`src/rtl/mat_store_responder_if.sv`:
```
// Bundle of the matrix store write port, read port and slot status lines.
// The slave modport is the storage responder; master is the driving operator/front-end.
interface mat_store_responder_if #(
  parameter int DIM_WIDTH  = 3,
  parameter int DATA_WIDTH = 8
);
  logic                  wr_start;
  logic                  wr_slot;
  logic [DIM_WIDTH-1:0]  wr_m;
  logic [DIM_WIDTH-1:0]  wr_n;
  logic                  wr_elem_valid;
  logic [DATA_WIDTH-1:0] wr_elem;
  logic                  wr_busy;
  logic                  wr_done;
  logic                  wr_error;
  logic                  rd_en;
  logic                  rd_slot_idx;
  logic [DIM_WIDTH-1:0]  rd_row_idx;
  logic [DIM_WIDTH-1:0]  rd_col_idx;
  logic [DATA_WIDTH-1:0] rd_elem;
  logic                  rd_elem_valid;
  logic                  rd_err;
  logic [1:0]            slot_valid;
  logic                  q_slot;
  logic [DIM_WIDTH-1:0]  q_m;
  logic [DIM_WIDTH-1:0]  q_n;

  modport slave (
    input  wr_start, wr_slot, wr_m, wr_n, wr_elem_valid, wr_elem,
    input  rd_en, rd_slot_idx, rd_row_idx, rd_col_idx, q_slot,
    output wr_busy, wr_done, wr_error, rd_elem, rd_elem_valid, rd_err,
    output slot_valid, q_m, q_n
  );

  modport master (
    output wr_start, wr_slot, wr_m, wr_n, wr_elem_valid, wr_elem,
    output rd_en, rd_slot_idx, rd_row_idx, rd_col_idx, q_slot,
    input  wr_busy, wr_done, wr_error, rd_elem, rd_elem_valid, rd_err,
    input  slot_valid, q_m, q_n
  );
endinterface

```
`src/rtl/mat_store_responder.sv`:
```
// Two-slot matrix store: row-major stream loader with commit/validate, and a
// one-cycle-latency (slot,row,col) element read port with bounds checking.
//
// state  | meaning
// W_IDLE | waiting for wr_start
// W_FILL | accepting row-major elements into the latched slot
// W_DONE | commit dims and set slot_valid (wr_done high)
// W_ERR  | load rejected for illegal dims (wr_error high)
module mat_store_responder #(
  parameter int DIM_WIDTH  = 3,
  parameter int DATA_WIDTH = 8,
  parameter int MAX_DIM    = 5
) (
  input logic clk,
  input logic rst_n,
  mat_store_responder_if.slave bus
);
  localparam int DEPTH  = MAX_DIM * MAX_DIM;
  localparam int ADDR_W = $clog2(DEPTH);

  localparam logic [1:0] W_IDLE = 2'd0;
  localparam logic [1:0] W_FILL = 2'd1;
  localparam logic [1:0] W_DONE = 2'd2;
  localparam logic [1:0] W_ERR  = 2'd3;

  logic [1:0]            state_q, state_d;
  logic                  slot_q;
  logic [DIM_WIDTH-1:0]  m_q, n_q, row_q, col_q;
  logic [DIM_WIDTH-1:0]  dim_m_q [2];
  logic [DIM_WIDTH-1:0]  dim_n_q [2];
  logic [1:0]            slot_valid_q;
  logic [DATA_WIDTH-1:0] rd_elem_q;
  logic                  rd_valid_q, rd_err_q;
  logic [DATA_WIDTH-1:0] mem [2][DEPTH];

  logic                  dims_ok;
  logic                  wr_fire;
  logic                  last_col, last_row;
  logic [ADDR_W-1:0]     wr_addr, rd_addr;
  logic                  rd_ok;

  assign dims_ok  = (bus.wr_m != '0) && (bus.wr_m <= DIM_WIDTH'(MAX_DIM)) &&
                    (bus.wr_n != '0) && (bus.wr_n <= DIM_WIDTH'(MAX_DIM));
  assign wr_fire  = (state_q == W_FILL) && bus.wr_elem_valid;
  assign last_col = (col_q == n_q - DIM_WIDTH'(1));
  assign last_row = (row_q == m_q - DIM_WIDTH'(1));
  assign wr_addr  = ADDR_W'(row_q) * ADDR_W'(MAX_DIM) + ADDR_W'(col_q);
  assign rd_addr  = ADDR_W'(bus.rd_row_idx) * ADDR_W'(MAX_DIM) + ADDR_W'(bus.rd_col_idx);

  // Stored dims never exceed MAX_DIM, so passing the bounds check keeps rd_addr in range.
  assign rd_ok = bus.rd_en && slot_valid_q[bus.rd_slot_idx] &&
                 (bus.rd_row_idx < dim_m_q[bus.rd_slot_idx]) &&
                 (bus.rd_col_idx < dim_n_q[bus.rd_slot_idx]);

  always_comb begin
    state_d = state_q;
    case (state_q)
      W_IDLE: if (bus.wr_start) state_d = dims_ok ? W_FILL : W_ERR;
      W_FILL: if (bus.wr_elem_valid && last_col && last_row) state_d = W_DONE;
      W_DONE: state_d = W_IDLE;
      default: state_d = W_IDLE;
    endcase
  end

  always_ff @(posedge clk or negedge rst_n) begin
    if (!rst_n) begin
      state_q      <= W_IDLE;
      slot_q       <= 1'b0;
      m_q          <= '0;
      n_q          <= '0;
      row_q        <= '0;
      col_q        <= '0;
      dim_m_q[0]   <= '0;
      dim_m_q[1]   <= '0;
      dim_n_q[0]   <= '0;
      dim_n_q[1]   <= '0;
      slot_valid_q <= 2'b00;
    end else begin
      state_q <= state_d;
      if (state_q == W_IDLE && bus.wr_start) begin
        slot_q                     <= bus.wr_slot;
        m_q                        <= bus.wr_m;
        n_q                        <= bus.wr_n;
        row_q                      <= '0;
        col_q                      <= '0;
        slot_valid_q[bus.wr_slot]  <= 1'b0;
      end
      if (wr_fire) begin
        if (last_col) begin
          col_q <= '0;
          if (!last_row) row_q <= row_q + DIM_WIDTH'(1);
        end else begin
          col_q <= col_q + DIM_WIDTH'(1);
        end
      end
      if (state_q == W_DONE) begin
        dim_m_q[slot_q]      <= m_q;
        dim_n_q[slot_q]      <= n_q;
        slot_valid_q[slot_q] <= 1'b1;
      end
    end
  end

  always_ff @(posedge clk) begin
    if (wr_fire) mem[slot_q][wr_addr] <= bus.wr_elem;
  end

  // Rejected reads leave rd_elem at its last good value.
  always_ff @(posedge clk or negedge rst_n) begin
    if (!rst_n) begin
      rd_elem_q  <= '0;
      rd_valid_q <= 1'b0;
      rd_err_q   <= 1'b0;
    end else begin
      rd_valid_q <= rd_ok;
      rd_err_q   <= bus.rd_en && !rd_ok;
      if (rd_ok) rd_elem_q <= mem[bus.rd_slot_idx][rd_addr];
    end
  end

  assign bus.wr_busy       = (state_q != W_IDLE);
  assign bus.wr_done       = (state_q == W_DONE);
  assign bus.wr_error      = (state_q == W_ERR);
  assign bus.rd_elem       = rd_elem_q;
  assign bus.rd_elem_valid = rd_valid_q;
  assign bus.rd_err        = rd_err_q;
  assign bus.slot_valid    = slot_valid_q;
  assign bus.q_m           = dim_m_q[bus.q_slot];
  assign bus.q_n           = dim_n_q[bus.q_slot];
endmodule
```
`src/flat_wrapper.sv`:
```
// flat-port wrapper written by rule: the top's interface ports become plain ports
module mat_store_responder_flat 
#(
  parameter int DIM_WIDTH  = 3,
  parameter int DATA_WIDTH = 8,
  parameter int MAX_DIM    = 5
)
  (clk, rst_n, bus_wr_start, bus_wr_slot, bus_wr_m, bus_wr_n, bus_wr_elem_valid, bus_wr_elem, bus_rd_en, bus_rd_slot_idx, bus_rd_row_idx, bus_rd_col_idx, bus_q_slot, bus_wr_busy, bus_wr_done, bus_wr_error, bus_rd_elem, bus_rd_elem_valid, bus_rd_err, bus_slot_valid, bus_q_m, bus_q_n);
  mat_store_responder_if #(.DIM_WIDTH(DIM_WIDTH), .DATA_WIDTH(DATA_WIDTH)) bus_i ();
  input logic clk;
  input logic rst_n;
  input wire logic [$bits(bus_i.wr_start)-1:0] bus_wr_start;
  input wire logic [$bits(bus_i.wr_slot)-1:0] bus_wr_slot;
  input wire logic [$bits(bus_i.wr_m)-1:0] bus_wr_m;
  input wire logic [$bits(bus_i.wr_n)-1:0] bus_wr_n;
  input wire logic [$bits(bus_i.wr_elem_valid)-1:0] bus_wr_elem_valid;
  input wire logic [$bits(bus_i.wr_elem)-1:0] bus_wr_elem;
  input wire logic [$bits(bus_i.rd_en)-1:0] bus_rd_en;
  input wire logic [$bits(bus_i.rd_slot_idx)-1:0] bus_rd_slot_idx;
  input wire logic [$bits(bus_i.rd_row_idx)-1:0] bus_rd_row_idx;
  input wire logic [$bits(bus_i.rd_col_idx)-1:0] bus_rd_col_idx;
  input wire logic [$bits(bus_i.q_slot)-1:0] bus_q_slot;
  output wire logic [$bits(bus_i.wr_busy)-1:0] bus_wr_busy;
  output wire logic [$bits(bus_i.wr_done)-1:0] bus_wr_done;
  output wire logic [$bits(bus_i.wr_error)-1:0] bus_wr_error;
  output wire logic [$bits(bus_i.rd_elem)-1:0] bus_rd_elem;
  output wire logic [$bits(bus_i.rd_elem_valid)-1:0] bus_rd_elem_valid;
  output wire logic [$bits(bus_i.rd_err)-1:0] bus_rd_err;
  output wire logic [$bits(bus_i.slot_valid)-1:0] bus_slot_valid;
  output wire logic [$bits(bus_i.q_m)-1:0] bus_q_m;
  output wire logic [$bits(bus_i.q_n)-1:0] bus_q_n;
  assign bus_i.wr_start = bus_wr_start;
  assign bus_i.wr_slot = bus_wr_slot;
  assign bus_i.wr_m = bus_wr_m;
  assign bus_i.wr_n = bus_wr_n;
  assign bus_i.wr_elem_valid = bus_wr_elem_valid;
  assign bus_i.wr_elem = bus_wr_elem;
  assign bus_i.rd_en = bus_rd_en;
  assign bus_i.rd_slot_idx = bus_rd_slot_idx;
  assign bus_i.rd_row_idx = bus_rd_row_idx;
  assign bus_i.rd_col_idx = bus_rd_col_idx;
  assign bus_i.q_slot = bus_q_slot;
  assign bus_wr_busy = bus_i.wr_busy;
  assign bus_wr_done = bus_i.wr_done;
  assign bus_wr_error = bus_i.wr_error;
  assign bus_rd_elem = bus_i.rd_elem;
  assign bus_rd_elem_valid = bus_i.rd_elem_valid;
  assign bus_rd_err = bus_i.rd_err;
  assign bus_slot_valid = bus_i.slot_valid;
  assign bus_q_m = bus_i.q_m;
  assign bus_q_n = bus_i.q_n;
  mat_store_responder #(.DIM_WIDTH(DIM_WIDTH), .DATA_WIDTH(DATA_WIDTH), .MAX_DIM(MAX_DIM)) u_core (.clk(clk), .rst_n(rst_n), .bus(bus_i));
endmodule
```
`config.mk`:
```
export PLATFORM = asap7
export DESIGN_NAME = mat_store_responder_flat
export DESIGN_NICKNAME = d
export VERILOG_FILES = /design/src/rtl/mat_store_responder_if.sv /design/src/rtl/mat_store_responder.sv /design/src/flat_wrapper.sv
export SDC_FILE = /design/constraint.sdc
export NUM_CORES = 1
export LEC_CHECK = 0
export BUFFER_PORTS_ARGS = -buffer_cell BUFx2_ASAP7_75t_R
export CORE_UTILIZATION = 40
export CORNER = BC
export DETAILED_ROUTE_END_ITERATION = 8
export PLACE_DENSITY = 0.53
export SKIP_CTS_REPAIR_TIMING = 1
export SLEW_MARGIN = 10
export SYNTH_ARGS = -nofsm -noshare
export SYNTH_HDL_FRONTEND = slang
export SYNTH_SLANG_ARGS = --single-unit
export TNS_END_PERCENT = 10
```
`constraint.sdc`:
```
# times in ps, capacitances in fF
create_clock -name clk -period 350 [get_ports clk]
set_input_delay 35 -clock clk [delete_from_list [all_inputs] [get_ports clk]]
set_output_delay 35 -clock clk [all_outputs]
set_load 3 [all_outputs]
```
**After elaboration in Yosys (flattened, before gate mapping)**

Memory sizes are Yosys's and may differ from the RTL's.
Index checks and enable logic that the tools add are counted.

- Bits of input ports: 28
- Bits in read-only memories: 0
- RAM bits: 400
- Register bits after elaboration: 39
- Memories: 1
- Bits in latches: 0

Memory list:

| memory | depth | width | rd ports | clocked after memory_dff | write ports | line | source |
|---|---|---|---|---|---|---|---|
| u_core.mem | 2 | 200 | 1 | 0 | 1 | mat_store_responder.sv:34 | `logic [DATA_WIDTH-1:0] mem [2][DEPTH];` |

- Multipliers: 2
- Reductions and logical operators: 22
- Div/mod/pow operators: 0
- $lt $le $gt $ge: 16
- Bitwise logic cells: 8
- $add $sub $neg: 6
- Eq/ne operators: 7
- Shift operators: 0
- Multiplexer cells: 42

Operator list:

| kind | count |
|---|---|
| $mux 200 | 1 |
| $mux 3 | 20 |
| $bmux 8 s5 | 1 |
| $demux 8 s5 | 1 |
| $mux 8 | 3 |
| $logic_and 1x1->1 | 15 |
| $bwmux 6 | 2 |
| $ge 6x6->1 const B | 2 |
| $not 5->6 | 2 |
| $add 5x3->5 | 2 |
| $mul 3x3->5 const B | 2 |
| $mux 2 | 5 |
| $add 3x1->3 const B | 2 |
| $eq 3x3->1 | 2 |
| $ge 2x2->1 const B | 3 |
| $le 3x3->1 const B | 2 |
| $lt 1x2->1 const B | 3 |
| $lt 3x3->1 | 2 |
| $lt 6x1->1 const B | 1 |
| $not 1->2 | 3 |
| $reduce_bool 3->1 | 2 |
| $sub 3x1->3 const B | 2 |
| $mux 1 | 5 |
| $eq 2x2->1 const B | 2 |
| 14 further kinds | 18 |

**Longest topological paths before layout**

Gate-level depths: netlist of the first run.

- Depth after elaboration: 9
- Depth in mapped cells: 13
- Gate-level depth less buffers: 9

**Worst setup path after synthesis of the first run**

Ideal clock, no wire load.

- Kind: register -> register
- Start: register u_core.row_q[0]
- End: memory u_core.mem[0][173] (netlist bit)
- Stages on the path, launching flop included: 14
- Arrival time: 313.7 ps
- Data required time: 342.2 ps
- Setup slack: 28.5 ps
- Path through: DFFASRHQNx1 -> BUFx2 -> NOR2x1 -> FAx1 -> BUFx2 -> XOR2x2 -> AND2x2 -> OA31x2 -> AO21x1 -> BUFx3 -> AND2x4 -> BUFx3 -> NOR2x1 -> AO21x1

- Word-level cells in the longest chain between the ends: 8

Ends and longest elaborated chain:

| what | line | source |
|---|---|---|
| start, declared | mat_store_responder.sv:28 | `logic [DIM_WIDTH-1:0] m_q, n_q, row_q, col_q;` |
| start signal, assigned | mat_store_responder.sv:91 | `if (!last_row) row_q <= row_q + DIM_WIDTH'(1);` |
| $mul 3x3->5 (*) | mat_store_responder.sv:47 | `assign wr_addr = ADDR_W'(row_q) * ADDR_W'(MAX_DIM) + ADDR_W'(col_q);` |
| $add 5x3->5 (*) | mat_store_responder.sv:47 |  |
| $not 5->6 (not written as such) (*) | mat_store_responder.sv:105 | `if (wr_fire) mem[slot_q][wr_addr] <= bus.wr_elem;` |
| $ge 6x6->1 (not written as such) / $lt 6x1->1 (equally long branches) | mat_store_responder.sv:105 |  |
| $logic_and 1x1->1 (not written as such) | mat_store_responder.sv:105 |  |
| $mux 8 (not written as such) | mat_store_responder.sv:105 |  |
| $demux 8 s5 (*) | mat_store_responder.sv:105 |  |
| $mux 200 (not written as such) (*) | mat_store_responder.sv:105 |  |
| end, declared | mat_store_responder.sv:34 |  |

Mark *: on every way between the ends. The rest lies on a longest branch, timed or not.

**Worst setup path after layout of the first run**

- Start: register u_core.row_q[1]
- End: memory u_core.mem[1][195] (netlist bit)

Same word-level chain as after synthesis.

==> results list, run 1 <==
- Maximum number of pins on one net before global-route repair: 57
* Routed wirelength normalized by instance count: between 2 and 3 um
* CP most frequent cell: AO21x1_ASAP7_75t_R
- # fillers: 3860
- In the global route stage, M4 resource usage came out at 0.0118.
- Number of flip-flops and latches in the synthesized netlist: about 440
- The detailed router finished its first iteration with between 400 and 500 violations.
* Residual overflow from global routing: 0
* Post-route clock period utilization: 0.958
- Routability-driven placement finished with a final weighted congestion of ~0.56.
- Clock tree from TritonCTS: done
- The later pin in the worst-skew pair is clocked with a latency of approximately 77 ps.
- By area, the combinational part of the netlist is dominated by simple AND/OR/NAND/NOR gates.
* Switching pwr: approximately 2400 uW
- Maximum fanout encountered on the critical timing path: 37
- Vias after detailed routing: between 20000 and 25000
- Data arrives at the worst endpoint at between 400 and 500 ps.
- The first global-routing pass estimated 10900 um of wire.
- Detailed Routing Iterations Pass 1: 4
* Post-synthesis compound-gate area fraction: 0.234
- The share of total power dissipated in combinational logic is 0.354.
- At the worst endpoint, the required time is 415 ps.
- Max Clock Skew: around 12 ps
- Fraction of layout instances using a drive strength above 1: 0.325
- Remaining design rule violation count: 0
- Total power density per cell area: 23600 nW/um2
- Slowest cell on crit path: NAND2x1_ASAP7_75t_R
* Startpoint type of the worst setup path: flip-flop
- In this run the core area contains 103 standard-cell rows.
- The flow ran to the end, and the final reports show no timing, DRC or antenna violations.
* Global routing usage summed across all routing layers: 0.0960
* Total count of hold-check failures in the final report: 0
* Share of synthesized cell area in full adder, half adder and majority cells: 0.00255
* Worst path top cell family by delay: buffers and inverters
* Design Power: about 7800 uW
- IR analysis of the VDD net gives a maximum drop of 7.16 mV.
- Number of nets in the layout: about 2500
- Maximum level of the CTS H-tree: 1
- Setup violations remaining at the end of the flow were counted as 0.
- The region available for standard cell placement spans between 700 and 800 um2.
- Buffers inserted during clock tree synthesis total 25.
- Transition time at the pin with the least slew margin: 199 ps
- Summing every instance area after synthesis gives roughly 310 um2.
- In the final layout, the multi-input gates occupy around 160 um2.
* Hold slack final: ~6.4 ps
- Derived from the worst setup path, the maximum achievable clock frequency is 2980 MHz.
- Detailed placement ended at an HPWL of about 5000 um.
* Finished Core Util: 0.424
- Layer with the highest usage after global routing: M2
- The worst setup path is of the flip-flop to flip-flop kind.
- The routed design could run at a clock period as short as approximately 340 ps.
- The analysis attributes to cell leakage a power of 0.206 uW.
* Count of clock tree sinks: approximately 440
* Vias in the first global route: around 18000
* CTS clock-pin slew for the worst setup and hold paths: 16 ps
- Worst Setup Slack post-DPL: 10.1 ps
* Wire length reported by the detailed router: around 7400 um
- A synthesized cell averages 0.126 um2.
- Synthesis instantiated 41 different standard cells from the library.
- Root buffer cell: BUFx8_ASAP7_75t_R
- Setup repair after global routing left no endpoint under its margin.
- The area growth from synthesis to layout is 4.90%.
* Fraction of synthesized cell area in xor and xnor cells: 0.00923
- Cell count after synthesis: about 2500
* Crit path capture type: flip-flop
- Once detail routing completed, the nets flagged for antenna violations numbered 0.
- The internal portion of the total power is 5350 uW.
* Cell chain of the critical path: INVx1 > FAx1 > BUFx3 > INVx1 > AO21x1 > OA31x2 > AO21x1 > BUFx3 > NAND2x1 > AO21x1
- The clock passes through at most 3 buffers.
- Together, buffers and inverters on the worst path number 4.
* Critical Path Max Stage Delay: 45 ps
- Switching power as a share of total power: 0.312
* Port Buf Inserts: 48
* Total count of max-transition violations in the final report: 0
* Share of power burned in registers: 0.459
- In this run the count of I/O pins placed on the die edge is roughly 50.
- For this run, the register share of the synthesized area comes to 0.418.
* Die area: 902 um2
- Setup total negative slack on the finished layout was measured at 0 ps.
* M3 track demand over resource in global routing: 0.199
- The worst hold path belongs to the class input port to flip-flop.
- In the global route stage, M2 resource usage came out at 0.244.
* Crit path setup slack, layout: about 15 ps
* Max Cap Viol: 0
- Effective utilization at floorplan: 0.404
- Sequential Area: around 130 um2
- Share of power burned in the clock network: 0.188
- After detailed routing, the number of vias per cell comes to approximately 7.7.
- Relative slew slack: 0.379
- Simple logic cell fraction of the synthesized area: 0.259
* Yosys Warn Count: 1
* Antenna Cells: 0
- The floorplan step set the die width to between 30 and 40 um.
- The die is between 30 and 40 um tall.
## state kept, by name, summed over array words and instances, names as in the netlist
name                      cells
u_core.m_q                    3
u_core.dim_n_q                6
u_core.dim_m_q                6
u_core.bus.rd_elem_valid      1
u_core.state_q                2
u_core.bus.slot_valid         2
u_core.n_q                    3
u_core.col_q                  3
u_core.bus.rd_elem            8
u_core.bus.rd_err             1
u_core.mem                  400
u_core.row_q                  3
u_core.slot_q                 1
## worst reg2reg max path, stage by stage (launching register included)
cell                     delay (ps)
DFFASRHQNx1_ASAP7_75t_R          43
INVx1_ASAP7_75t_R                22
FAx1_ASAP7_75t_R                 31
BUFx3_ASAP7_75t_R                23
INVx1_ASAP7_75t_R                16
AO21x1_ASAP7_75t_R               20
OA31x2_ASAP7_75t_R               25
AO21x1_ASAP7_75t_R               27
BUFx3_ASAP7_75t_R                40
NAND2x1_ASAP7_75t_R              55
AO21x1_ASAP7_75t_R               21
## cells by family after synthesis
family                   count (synthesis)
adder cells (fa/ha/maj)                  5
XOR/XNOR                                18
AND/OR/NAND/NOR                        918
other                                    1
buffers and inverters                  404
AO/OA/AOI/OAI                          708
flip-flops                             439
## final timing paths
| path | from | to | slack (ps) | cells past startpoint |
|---|---|---|---|---|
| max | u_core.row_q[1] | u_core.mem[1][195] | 15 | 10 |
| max in group asynchronous | rst_n | u_core.bus.rd_elem[1] | 276 | 5 |
| min in group asynchronous | rst_n | u_core.m_q[0] | 9 | 4 |
| min | bus_wr_m[0] | u_core.m_q[0] | 6 | 5 |
| max reg2reg | u_core.row_q[1] | u_core.mem[1][195] | 15 | 10 |
| min reg2reg | u_core.bus.slot_valid[1] | u_core.bus.slot_valid[1] | 42 | 1 |
## through the flow
| step | area (um2) | std cells |
|---|---|---|
| final | 330 | 2753 |
| after global routing | 330 | 2753 |
| after CTS | 328 | 2724 |
| after detailed placement | 317 | 2679 |
| after global placement | 317 | 2679 |
| after floorplan | 316 | 2531 |
## area by class of cell
class | instances | area share
clock buffers | 33 | 0.0270
inverters | 188 | 0.0249
repair buffers | 135 | 0.0358
flip-flops and latches | 439 | 0.398
tie cells | 39 | 0.00517
multi-input cells | 1649 | 0.481
well taps | 258 | 0.0228
clock inverters | 12 | 0.00486
## layer usage
metal / vias up / share of wire / wire length, um
M1: 8214 / - / -
M2: 12000 / 0.44 / 3280
M3: 851 / 0.49 / 3620
M4: 81 / 0.060 / 445
M5: 0 / 0.011 / 85
M6: 0 / 0 / 0
M7: - / 0 / 0
## placed cells by master, fill, tap and decap left out, types with 44 or more instances in the layout
master and instances:
AND2x2_ASAP7_75t_R 155, OA21x2_ASAP7_75t_R 245, NOR2x1_ASAP7_75t_R 155, BUFx2_ASAP7_75t_R 79, AO21x1_ASAP7_75t_R 247, NAND2x1_ASAP7_75t_R 379, BUFx3_ASAP7_75t_R 44, DFFHQNx1_ASAP7_75t_R 400
INVx1_ASAP7_75t_R 188, OA211x2_ASAP7_75t_R 148, AND3x1_ASAP7_75t_R 95, OR3x1_ASAP7_75t_R 87
## synth_stat cells
library cell	instances	area [um2]
NAND2x2_ASAP7_75t_R	2	0.292
DFFASRHQNx1_ASAP7_75t_R	39	14.8
AND3x1_ASAP7_75t_R	95	8.31
OA221x2_ASAP7_75t_R	1	0.233
TIEHIx1_ASAP7_75t_R	1	0.0437
OA33x2_ASAP7_75t_R	30	4.37
NOR2x1_ASAP7_75t_R	155	13.6
BUFx3_ASAP7_75t_R	12	1.05
AO32x1_ASAP7_75t_R	2	0.233
AOI22x1_ASAP7_75t_R	1	0.146
INVx1_ASAP7_75t_R	188	8.22
OR2x2_ASAP7_75t_R	21	1.84
OA211x2_ASAP7_75t_R	148	17.3
AOI221x1_ASAP7_75t_R	1	0.204
BUFx6f_ASAP7_75t_R	2	0.292
AOI211x1_ASAP7_75t_R	1	0.175
FAx1_ASAP7_75t_R	2	0.408
AND5x2_ASAP7_75t_R	2	0.583
BUFx2_ASAP7_75t_R	202	14.7
OAI22x1_ASAP7_75t_R	1	0.146
OR5x1_ASAP7_75t_R	2	0.233
AND2x2_ASAP7_75t_R	155	13.6
AOI21x1_ASAP7_75t_R	20	2.33
NAND2x1_ASAP7_75t_R	379	33.2
AND4x1_ASAP7_75t_R	5	0.510
DFFHQNx1_ASAP7_75t_R	400	117
AO221x1_ASAP7_75t_R	2	0.292
NOR3x1_ASAP7_75t_R	2	0.321
OA21x2_ASAP7_75t_R	245	25.0
XNOR2x2_ASAP7_75t_R	10	1.60
OR4x1_ASAP7_75t_R	12	1.22
OA31x2_ASAP7_75t_R	2	0.437
MAJx2_ASAP7_75t_R	3	0.394
XNOR2x1_ASAP7_75t_R	1	0.175
XOR2x2_ASAP7_75t_R	7	1.12
AND2x4_ASAP7_75t_R	1	0.146
AO21x1_ASAP7_75t_R	247	21.6
AO211x2_ASAP7_75t_R	3	0.700
OAI21x1_ASAP7_75t_R	3	0.350
OR3x1_ASAP7_75t_R	87	7.61
AO22x1_ASAP7_75t_R	1	0.131
## power groups by stage
stage / sequential (uW) / combinational (uW) / clock, uW
finish: 3570 / 2750 / 1460
global route: 3600 / 2870 / 1540
CTS: 3570 / 2740 / 1480
detailed placement: 3640 / 2730 / 0
global placement: 3640 / 2710 / 0
floorplan: 3590 / 2430 / 0
Power figures use the tool's default switching activity.
==> run 2: changes to the inputs <==
CORE_ASPECT_RATIO = 0.7   (was default)
CORE_MARGIN = 1   (was default)
==> run 2 against run 1 <==
  * Via count increased by 4.1%
  * Core utilization is 0.12 points lower
  * Clock power hardly changed
  * Critical path type unchanged
  * Highest routed layer unchanged
==> results list, run 2 (synthesis results as in run 1) <==
- The first-pass GRT wire length is 11200 um (+3.0%).
- The detailed placer's ending HPWL was 5230 um (+6.4%).
* Crit path capture type: flip-flop
- The summed negative setup slack over all endpoints came to 0 ps (unchanged).
* Maximum fanout encountered on the critical timing path: 16 (-57%)
- The routed wire length was 7710 um (+3.8%).
* Remaining design rule violation count: 0 (unchanged)
- Number of ports placed on the die boundary: 49 (unchanged)
* Max Fclk: 3040 MHz (+1.9%)
- The number of buffers added by the clock tree synthesis step came to 23 (-8.0%).
* Clock insertion delay at the later pin of the skew report: 76 ps (about the same)
- Die area: 904 um2 (+0.19%)
- The remaining antenna violation count came to 0 (unchanged).
- The width of the die came to 35.5 um (+18%).
- More flip-flops sit in one register than any other, and that register is u_core.mem.
* Number of flip-flops under the largest register name: 400 (unchanged)
- Effective utilization at floorplan: 0.404 (about the same)
* Detailed Routing Iterations Pass 1: 4 (unchanged)
* Multi-input gate area in the final layout: 159 um2 (about the same)
- The standard cell core area came to 777 um2 (about the same).
- The slew at the pin closest to its max-slew limit was 189 ps (-9.40 ps).
- The fraction of layout instances using a drive strength above 1 was 0.327 (+0.00202).
- Max Clock Skew: 10.2 ps (-1.69 ps)
- The clock tree buffer depth was 3 (unchanged).
* Commonest non-fill, non-tap cells in the layout: DFFHQNx1_ASAP7_75t_R (400), NAND2x1_ASAP7_75t_R (379), AO21x1_ASAP7_75t_R (246)
- Maximum number of pins on one net before global-route repair: 43 (-25%)
- The run finished with clean final reports.
- Maximum level of the CTS H-tree: 1 (unchanged)
- Relative slew slack: 0.408 (+0.0294)
* Startpoint type of the worst setup path: flip-flop
* Worst path required time: 413 ps (-2 ps)
- Total count of hold-check failures in the final report: 0 (unchanged)
- The via count of the first global-routing pass came to 18400 (+0.79%).
- The data arrival time of the critical path is 392 ps (-8 ps).
- Root buffer cell: BUFx8_ASAP7_75t_R
- Crit path setup slack, layout: 20.9 ps (+6.39 ps)
- The worst setup timing slack at the placement stage came to 2.56 ps (-7.49 ps).
- The max-cap violation count is 0 (unchanged).
- Lkg Pwr: 0.206 uW (+0.12%)
* Setup repair after global routing missed its margin: no
- Leaving out fill and tap cells, the most frequent cell in the layout is DFFHQNx1_ASAP7_75t_R.
- The worst IR drop on VDD came to 6.07 mV (-15%).
- Residual overflow from global routing: 0 (unchanged)
- Area growth, synth to finish: 4.54%
* DRC violation total after the first TritonRoute iteration: 501 (+12%)
* Hold slack final: 5.45 ps (-0.951 ps)
- Vias after detailed routing: 22000 (+4.1%)
- Minimum clock period after layout: 329 ps (-6.39 ps)
* CTS clock-pin slew for the worst setup and hold paths: 20 ps (+4 ps)
* Sequential Area: 131 um2 (unchanged)
- # fillers: 3814 (-1.2%)
- The worst hold path belongs to the class input port to flip-flop.
* Total power density per cell area: 23700 nW/um2 (+0.39%)
* Detailed-route vias per instance: 8.11 (+5.5%)
- The number of pins with negative max-slew slack in the final report came to 0 (unchanged).
- The number of sinks handled by clock tree synthesis came to 439 (unchanged).
- Weighted congestion reported at the end of routability-driven placement: 0.592 (+5.8%)
* Vert. Die Dim: 25.5 um (-15%)
- The wire length per cell after detailed routing was 2.84 um (+5.2%).
* Antenna Cells: 0 (unchanged)
- The worst setup path is of the flip-flop to flip-flop kind.
* Global routing usage summed across all routing layers: 0.0990 (+0.00303)
- Number of nets in the layout: 2514 (+0.28%)
* Clock tree from TritonCTS: done
- Total setup violations reported at the end of the flow: 0 (unchanged)
- Post-route clock period utilization: 0.940 (-0.0183)
* Placement row count: 86 (-17%)
- The quantity of I/O buffers inserted on ports came to 48 (unchanged).
-- run 2: power breakdown --
part | switching (uW) | internal [uW]
Clock | 692 | 739
Sequential | 487 | 3090
Combinational | 1250 | 1520
Total | 2430 | 5350
-- run 2: final timing paths --
check	start	slack, ps	endpoint	cells after the start
max	u_core.row_q[1]	21	u_core.mem[1][4]	7
min	bus_wr_elem[6]	5	u_core.mem[0][182]	2
max reg2reg	u_core.row_q[1]	21	u_core.mem[1][4]	7
min reg2reg	u_core.bus.slot_valid[1]	42	u_core.bus.slot_valid[1]	1
max in group asynchronous	rst_n	274	u_core.bus.rd_elem[0]	5
min in group asynchronous	rst_n	6	u_core.bus.rd_elem[1]	4
-- run 2: per-stage QoR --
step           instances   util  power (uW)  cell area [um2]
6_report            2717  0.423        7780              329
3_5_place_dp        2646  0.408        6380              317
5_1_grt             2717  0.423        8010              329
3_3_place_gp        2646  0.408        6380              317
2_1_floorplan       2531      -        6020              316
4_1_cts             2688  0.420        7780              327
-- run 2: critical path: stages, from the launching register on --
cell and delay [ps]:
DFFASRHQNx1_ASAP7_75t_R 43, INVx1_ASAP7_75t_R 26, FAx1_ASAP7_75t_R 67, INVx1_ASAP7_75t_R 18, OR3x1_ASAP7_75t_R 33, OR5x1_ASAP7_75t_R 78
NAND2x1_ASAP7_75t_R 21, OA21x2_ASAP7_75t_R 18
-- run 2: layer usage --
metal  global-route usage  share of wire  wire length [um]  vias up
M4                 0.0163          0.071               549      108
M7                      0              0                 0        -
M1                      -              -                 -     8227
M2                  0.279           0.48              3710    12600
M6                      0              0                 0        0
M5                0.00888          0.015               116        0
M3                  0.179           0.43              3330     1072
-- run 2: layout make-up --
cell class                 count  share of cell area
clock buffer                  37              0.0279
clock inverter                 5             0.00160
inverter                     188              0.0250
multi-input combinational   1649               0.483
sequential                   439               0.400
tap                          216              0.0192
tie                           39             0.00519
timing repair buffer         144              0.0385
==> run 3: changes to the inputs <==
CELL_PAD_IN_SITES_DETAIL_PLACEMENT = 2   (was default)
CELL_PAD_IN_SITES_GLOBAL_PLACEMENT = 2   (was default)
PLACE_DENSITY = 0.74   (was 0.53)
==> run 3 against run 2 <==
  * Global-route usage is 0.74 points higher
  * Sequential power is essentially flat
  * Critical path depth up 3
  * Non-clock buffer count up 2
  * Via count is 0.20% higher
  * Clock power is 5% lower
  * Routed wire length up 7.1%
  * Sequential share of layout area hardly changed
  * Cell count about the same
  * Highest routed layer unchanged
==> results list, run 3 (synthesis results as in run 1) <==
- Post-route clock period utilization: 0.930 (-0.0107)
- Setup repair after global routing left no endpoint under its margin.
- The post-detailed-route DRC marker count was 0 (unchanged).
- Number of nets in the layout: 2516 (+0.080%)
* Total cell area at the placement stage: 317 um2 (+0.12%)
- The number of detailed-routing iterations run before antenna repair is 4 (unchanged).
* Total negative slack for setup checks: 0 ps (unchanged)
* Wire length reported by the detailed router: 8250 um (+7.1%)
* Critical path capture point: u_core.mem[1][188]
- The number of inserted diodes was 0 (unchanged).
* Vert. Die Dim: 25.5 um (unchanged)
- Leaving out fill and tap cells, the most frequent cell in the layout is DFFHQNx1_ASAP7_75t_R.
- The clock tree buffer depth was 3 (unchanged).
- Leaving out fill and tap cells, the most frequent cells in the layout are DFFHQNx1_ASAP7_75t_R (400), NAND2x1_ASAP7_75t_R (379), AO21x1_ASAP7_75t_R (246).
- The flow ran to the end, and the final reports show no timing, DRC or antenna violations.
- Register-to-register setup slack: 25 ps (+4 ps)
- STA classifies the critical path endpoint as a flip-flop.
- The area of the die came to 904 um2 (unchanged).
* Worst path required time: 416 ps (+3 ps)
- Maximum fanout encountered on the critical timing path: 26 (+10)
- The count of H-tree levels built during CTS is 1 (unchanged).
- Worst IR drop on VDD: 5.63 mV (-7.3%)
- The endpoint identified for the worst register-to-register timing path is u_core.mem[1][188].
- The number of setup violations in the final report was 0 (unchanged).
- Total power density per cell area: 23600 nW/um2 (-0.32%)
* Launching point of the worst reg2reg path: u_core.row_q[1]
* Total count of max-transition violations in the final report: 0 (unchanged)
* Vias in the first global route: 20000 (+8.8%)
- TritonCTS built the clock tree.
- Global routing usage summed across all routing layers: 0.106 (+0.00742)
* Clock insertion delay at the later pin of the skew report: 78 ps (+2 ps)
- Floorplan Core Area: 777 um2 (unchanged)
* Register with the highest flop count: u_core.mem
- Number of nets with antenna violations after detailed routing: 0 (unchanged)
* Lkg Pwr: 0.206 uW (about the same)
- The worst setup path is launched from a flip-flop.
- Number of ports placed on the die boundary: 49 (unchanged)
* Minimum clock period after layout: 325 ps (-3.73 ps)
- The detailed-route vias per instance is 8.12 (+0.17%).
- Horizontal die dimension: 35.5 um (unchanged)
- The maximum frequency from static timing analysis was 3070 MHz (+1.1%).
- The overflow left after global routing is 0 (unchanged).
* Transition time at the pin with the least slew margin: 202 ps (+13.1 ps)
- The number of filler instances in the final layout was 4704 (+23%).
* Maximum number of pins on one net before global-route repair: 65 (+51%)
* Weighted congestion reported at the end of routability-driven placement: 0.579 (-2.2%)
- The critical path in this run is classified as flip-flop to flip-flop.
- The number of flip-flops in the largest register was 400 (unchanged).
- In this run the clock root is driven by a BUFx8_ASAP7_75t_R.
- The first-pass GRT wire length came to 12100 um (+7.9%).
- The clock skew is 11.3 ps (+1.07 ps).
- In this run the worst hold path is classified as input port to flip-flop.
* CTS clock-pin slew for the worst setup and hold paths: 15 ps (-5 ps)
- Area growth, synth to finish: 4.47% (about the same)
- The worst reg2reg path depth was 10 (+3).
- Count of clock tree sinks: 439 (unchanged)
- DPL Wire Length: 5620 um (+7.5%)
- Fraction of layout instances using a drive strength above 1: 0.327 (about the same)
- Effective utilization at floorplan: 0.404 (unchanged)
- The number of rows in the core area is 86 (unchanged).
- The hold violation count in the final report is 0 (unchanged).
- Routed wirelength normalized by instance count: 3.03 um (+7.0%)
- Clock buffer count from CTS: 23 (unchanged)
- The post-route cell area was 329 um2 (about the same).
* Relative slew slack: 0.367 (-0.0410)
* Port Buf Inserts: 48 (unchanged)
- The via count of the routed design was 22100 (+0.20%).
- Critical Path AT: 392 ps (about the same)
- Max Cap Viol: 0 (unchanged)
- DRC violation total after the first TritonRoute iteration: 508 (+1.4%)
* Startpoint of the most critical setup path: u_core.row_q[1]
## run 3: cell types whose count changed in the layout (fill, tap and decap cells not counted), moves of 2 or more
cell                before  now
BUFx6f_ASAP7_75t_R      20   16
INVx3_ASAP7_75t_R        2    7
BUFx3_ASAP7_75t_R       47   53
BUFx12_ASAP7_75t_R       4    0
BUFx2_ASAP7_75t_R       81   78
BUFx4f_ASAP7_75t_R       5    3
## run 3: metal layers
metal	track usage	part of all wire	vias to the layer above	routed length, um
M7	0	0	-	0
M6	0	0	0	0
M5	0.0101	0.015	0	121
M4	0.0220	0.071	102	583
M3	0.198	0.44	821	3630
M2	0.289	0.47	12900	3910
M1	-	-	8229	-
## run 3: worst max-delay path, cell delays in order, from the launching register on
cell	delay (ps)
DFFASRHQNx1_ASAP7_75t_R	44
INVx1_ASAP7_75t_R	20
FAx1_ASAP7_75t_R	31
BUFx3_ASAP7_75t_R	24
INVx1_ASAP7_75t_R	17
AO21x1_ASAP7_75t_R	20
OA31x2_ASAP7_75t_R	25
AO21x2_ASAP7_75t_R	35
BUFx3_ASAP7_75t_R	36
NAND2x1_ASAP7_75t_R	35
AO21x1_ASAP7_75t_R	20
## run 3: how the worst min path moves through the flow
stage / start / to / slack (ps) / cells past startpoint
after floorplan: rst_n / u_core.bus.rd_elem[0] / 18 / 0
after global placement: u_core.bus.slot_valid[1] / u_core.bus.slot_valid[1] / 41 / 1
after detailed placement: u_core.bus.slot_valid[1] / u_core.bus.slot_valid[1] / 42 / 1
after CTS: bus_rd_en / u_core.bus.rd_err / -32 / 2
after global routing: bus_wr_start / u_core.state_q[1] / 0.3 / 4
final: bus_wr_start / u_core.state_q[1] / 5 / 4
## run 3: report_power, final
part | switching, uW | total (uW) | internal (uW)
combinational | 1280 | 2800 | 1530
clock | 707 | 1360 | 655
sequential | 497 | 3590 | 3090
## run 3: per-stage QoR
step	instances	hold WS (ps)	utilization	setup slack, ps	total power, uW
detailed placement	2649	42.4	0.408	8.24	6430
CTS	2690	-32.4	0.420	10.2	7760
finish	2718	4.59	0.423	24.7	7750
global placement	2649	41.3	0.408	12.5	6380
global route	2718	0.260	0.423	11.6	7990
floorplan	2531	18.1	-	28.5	6020
## run 3: layout make-up
cell class	instances	area, um2	share of cell area
Clock buffer	29	7.87	0.0240
Tie cell	39	1.71	0.00519
Inverter	188	8.22	0.0250
Clock inverter	12	1.34	0.00408
Sequential cell	439	131	0.400
Timing Repair Buffer	146	12.9	0.0394
Multi-Input combinational cell	1649	159	0.483
Tap cell	216	6.30	0.0192
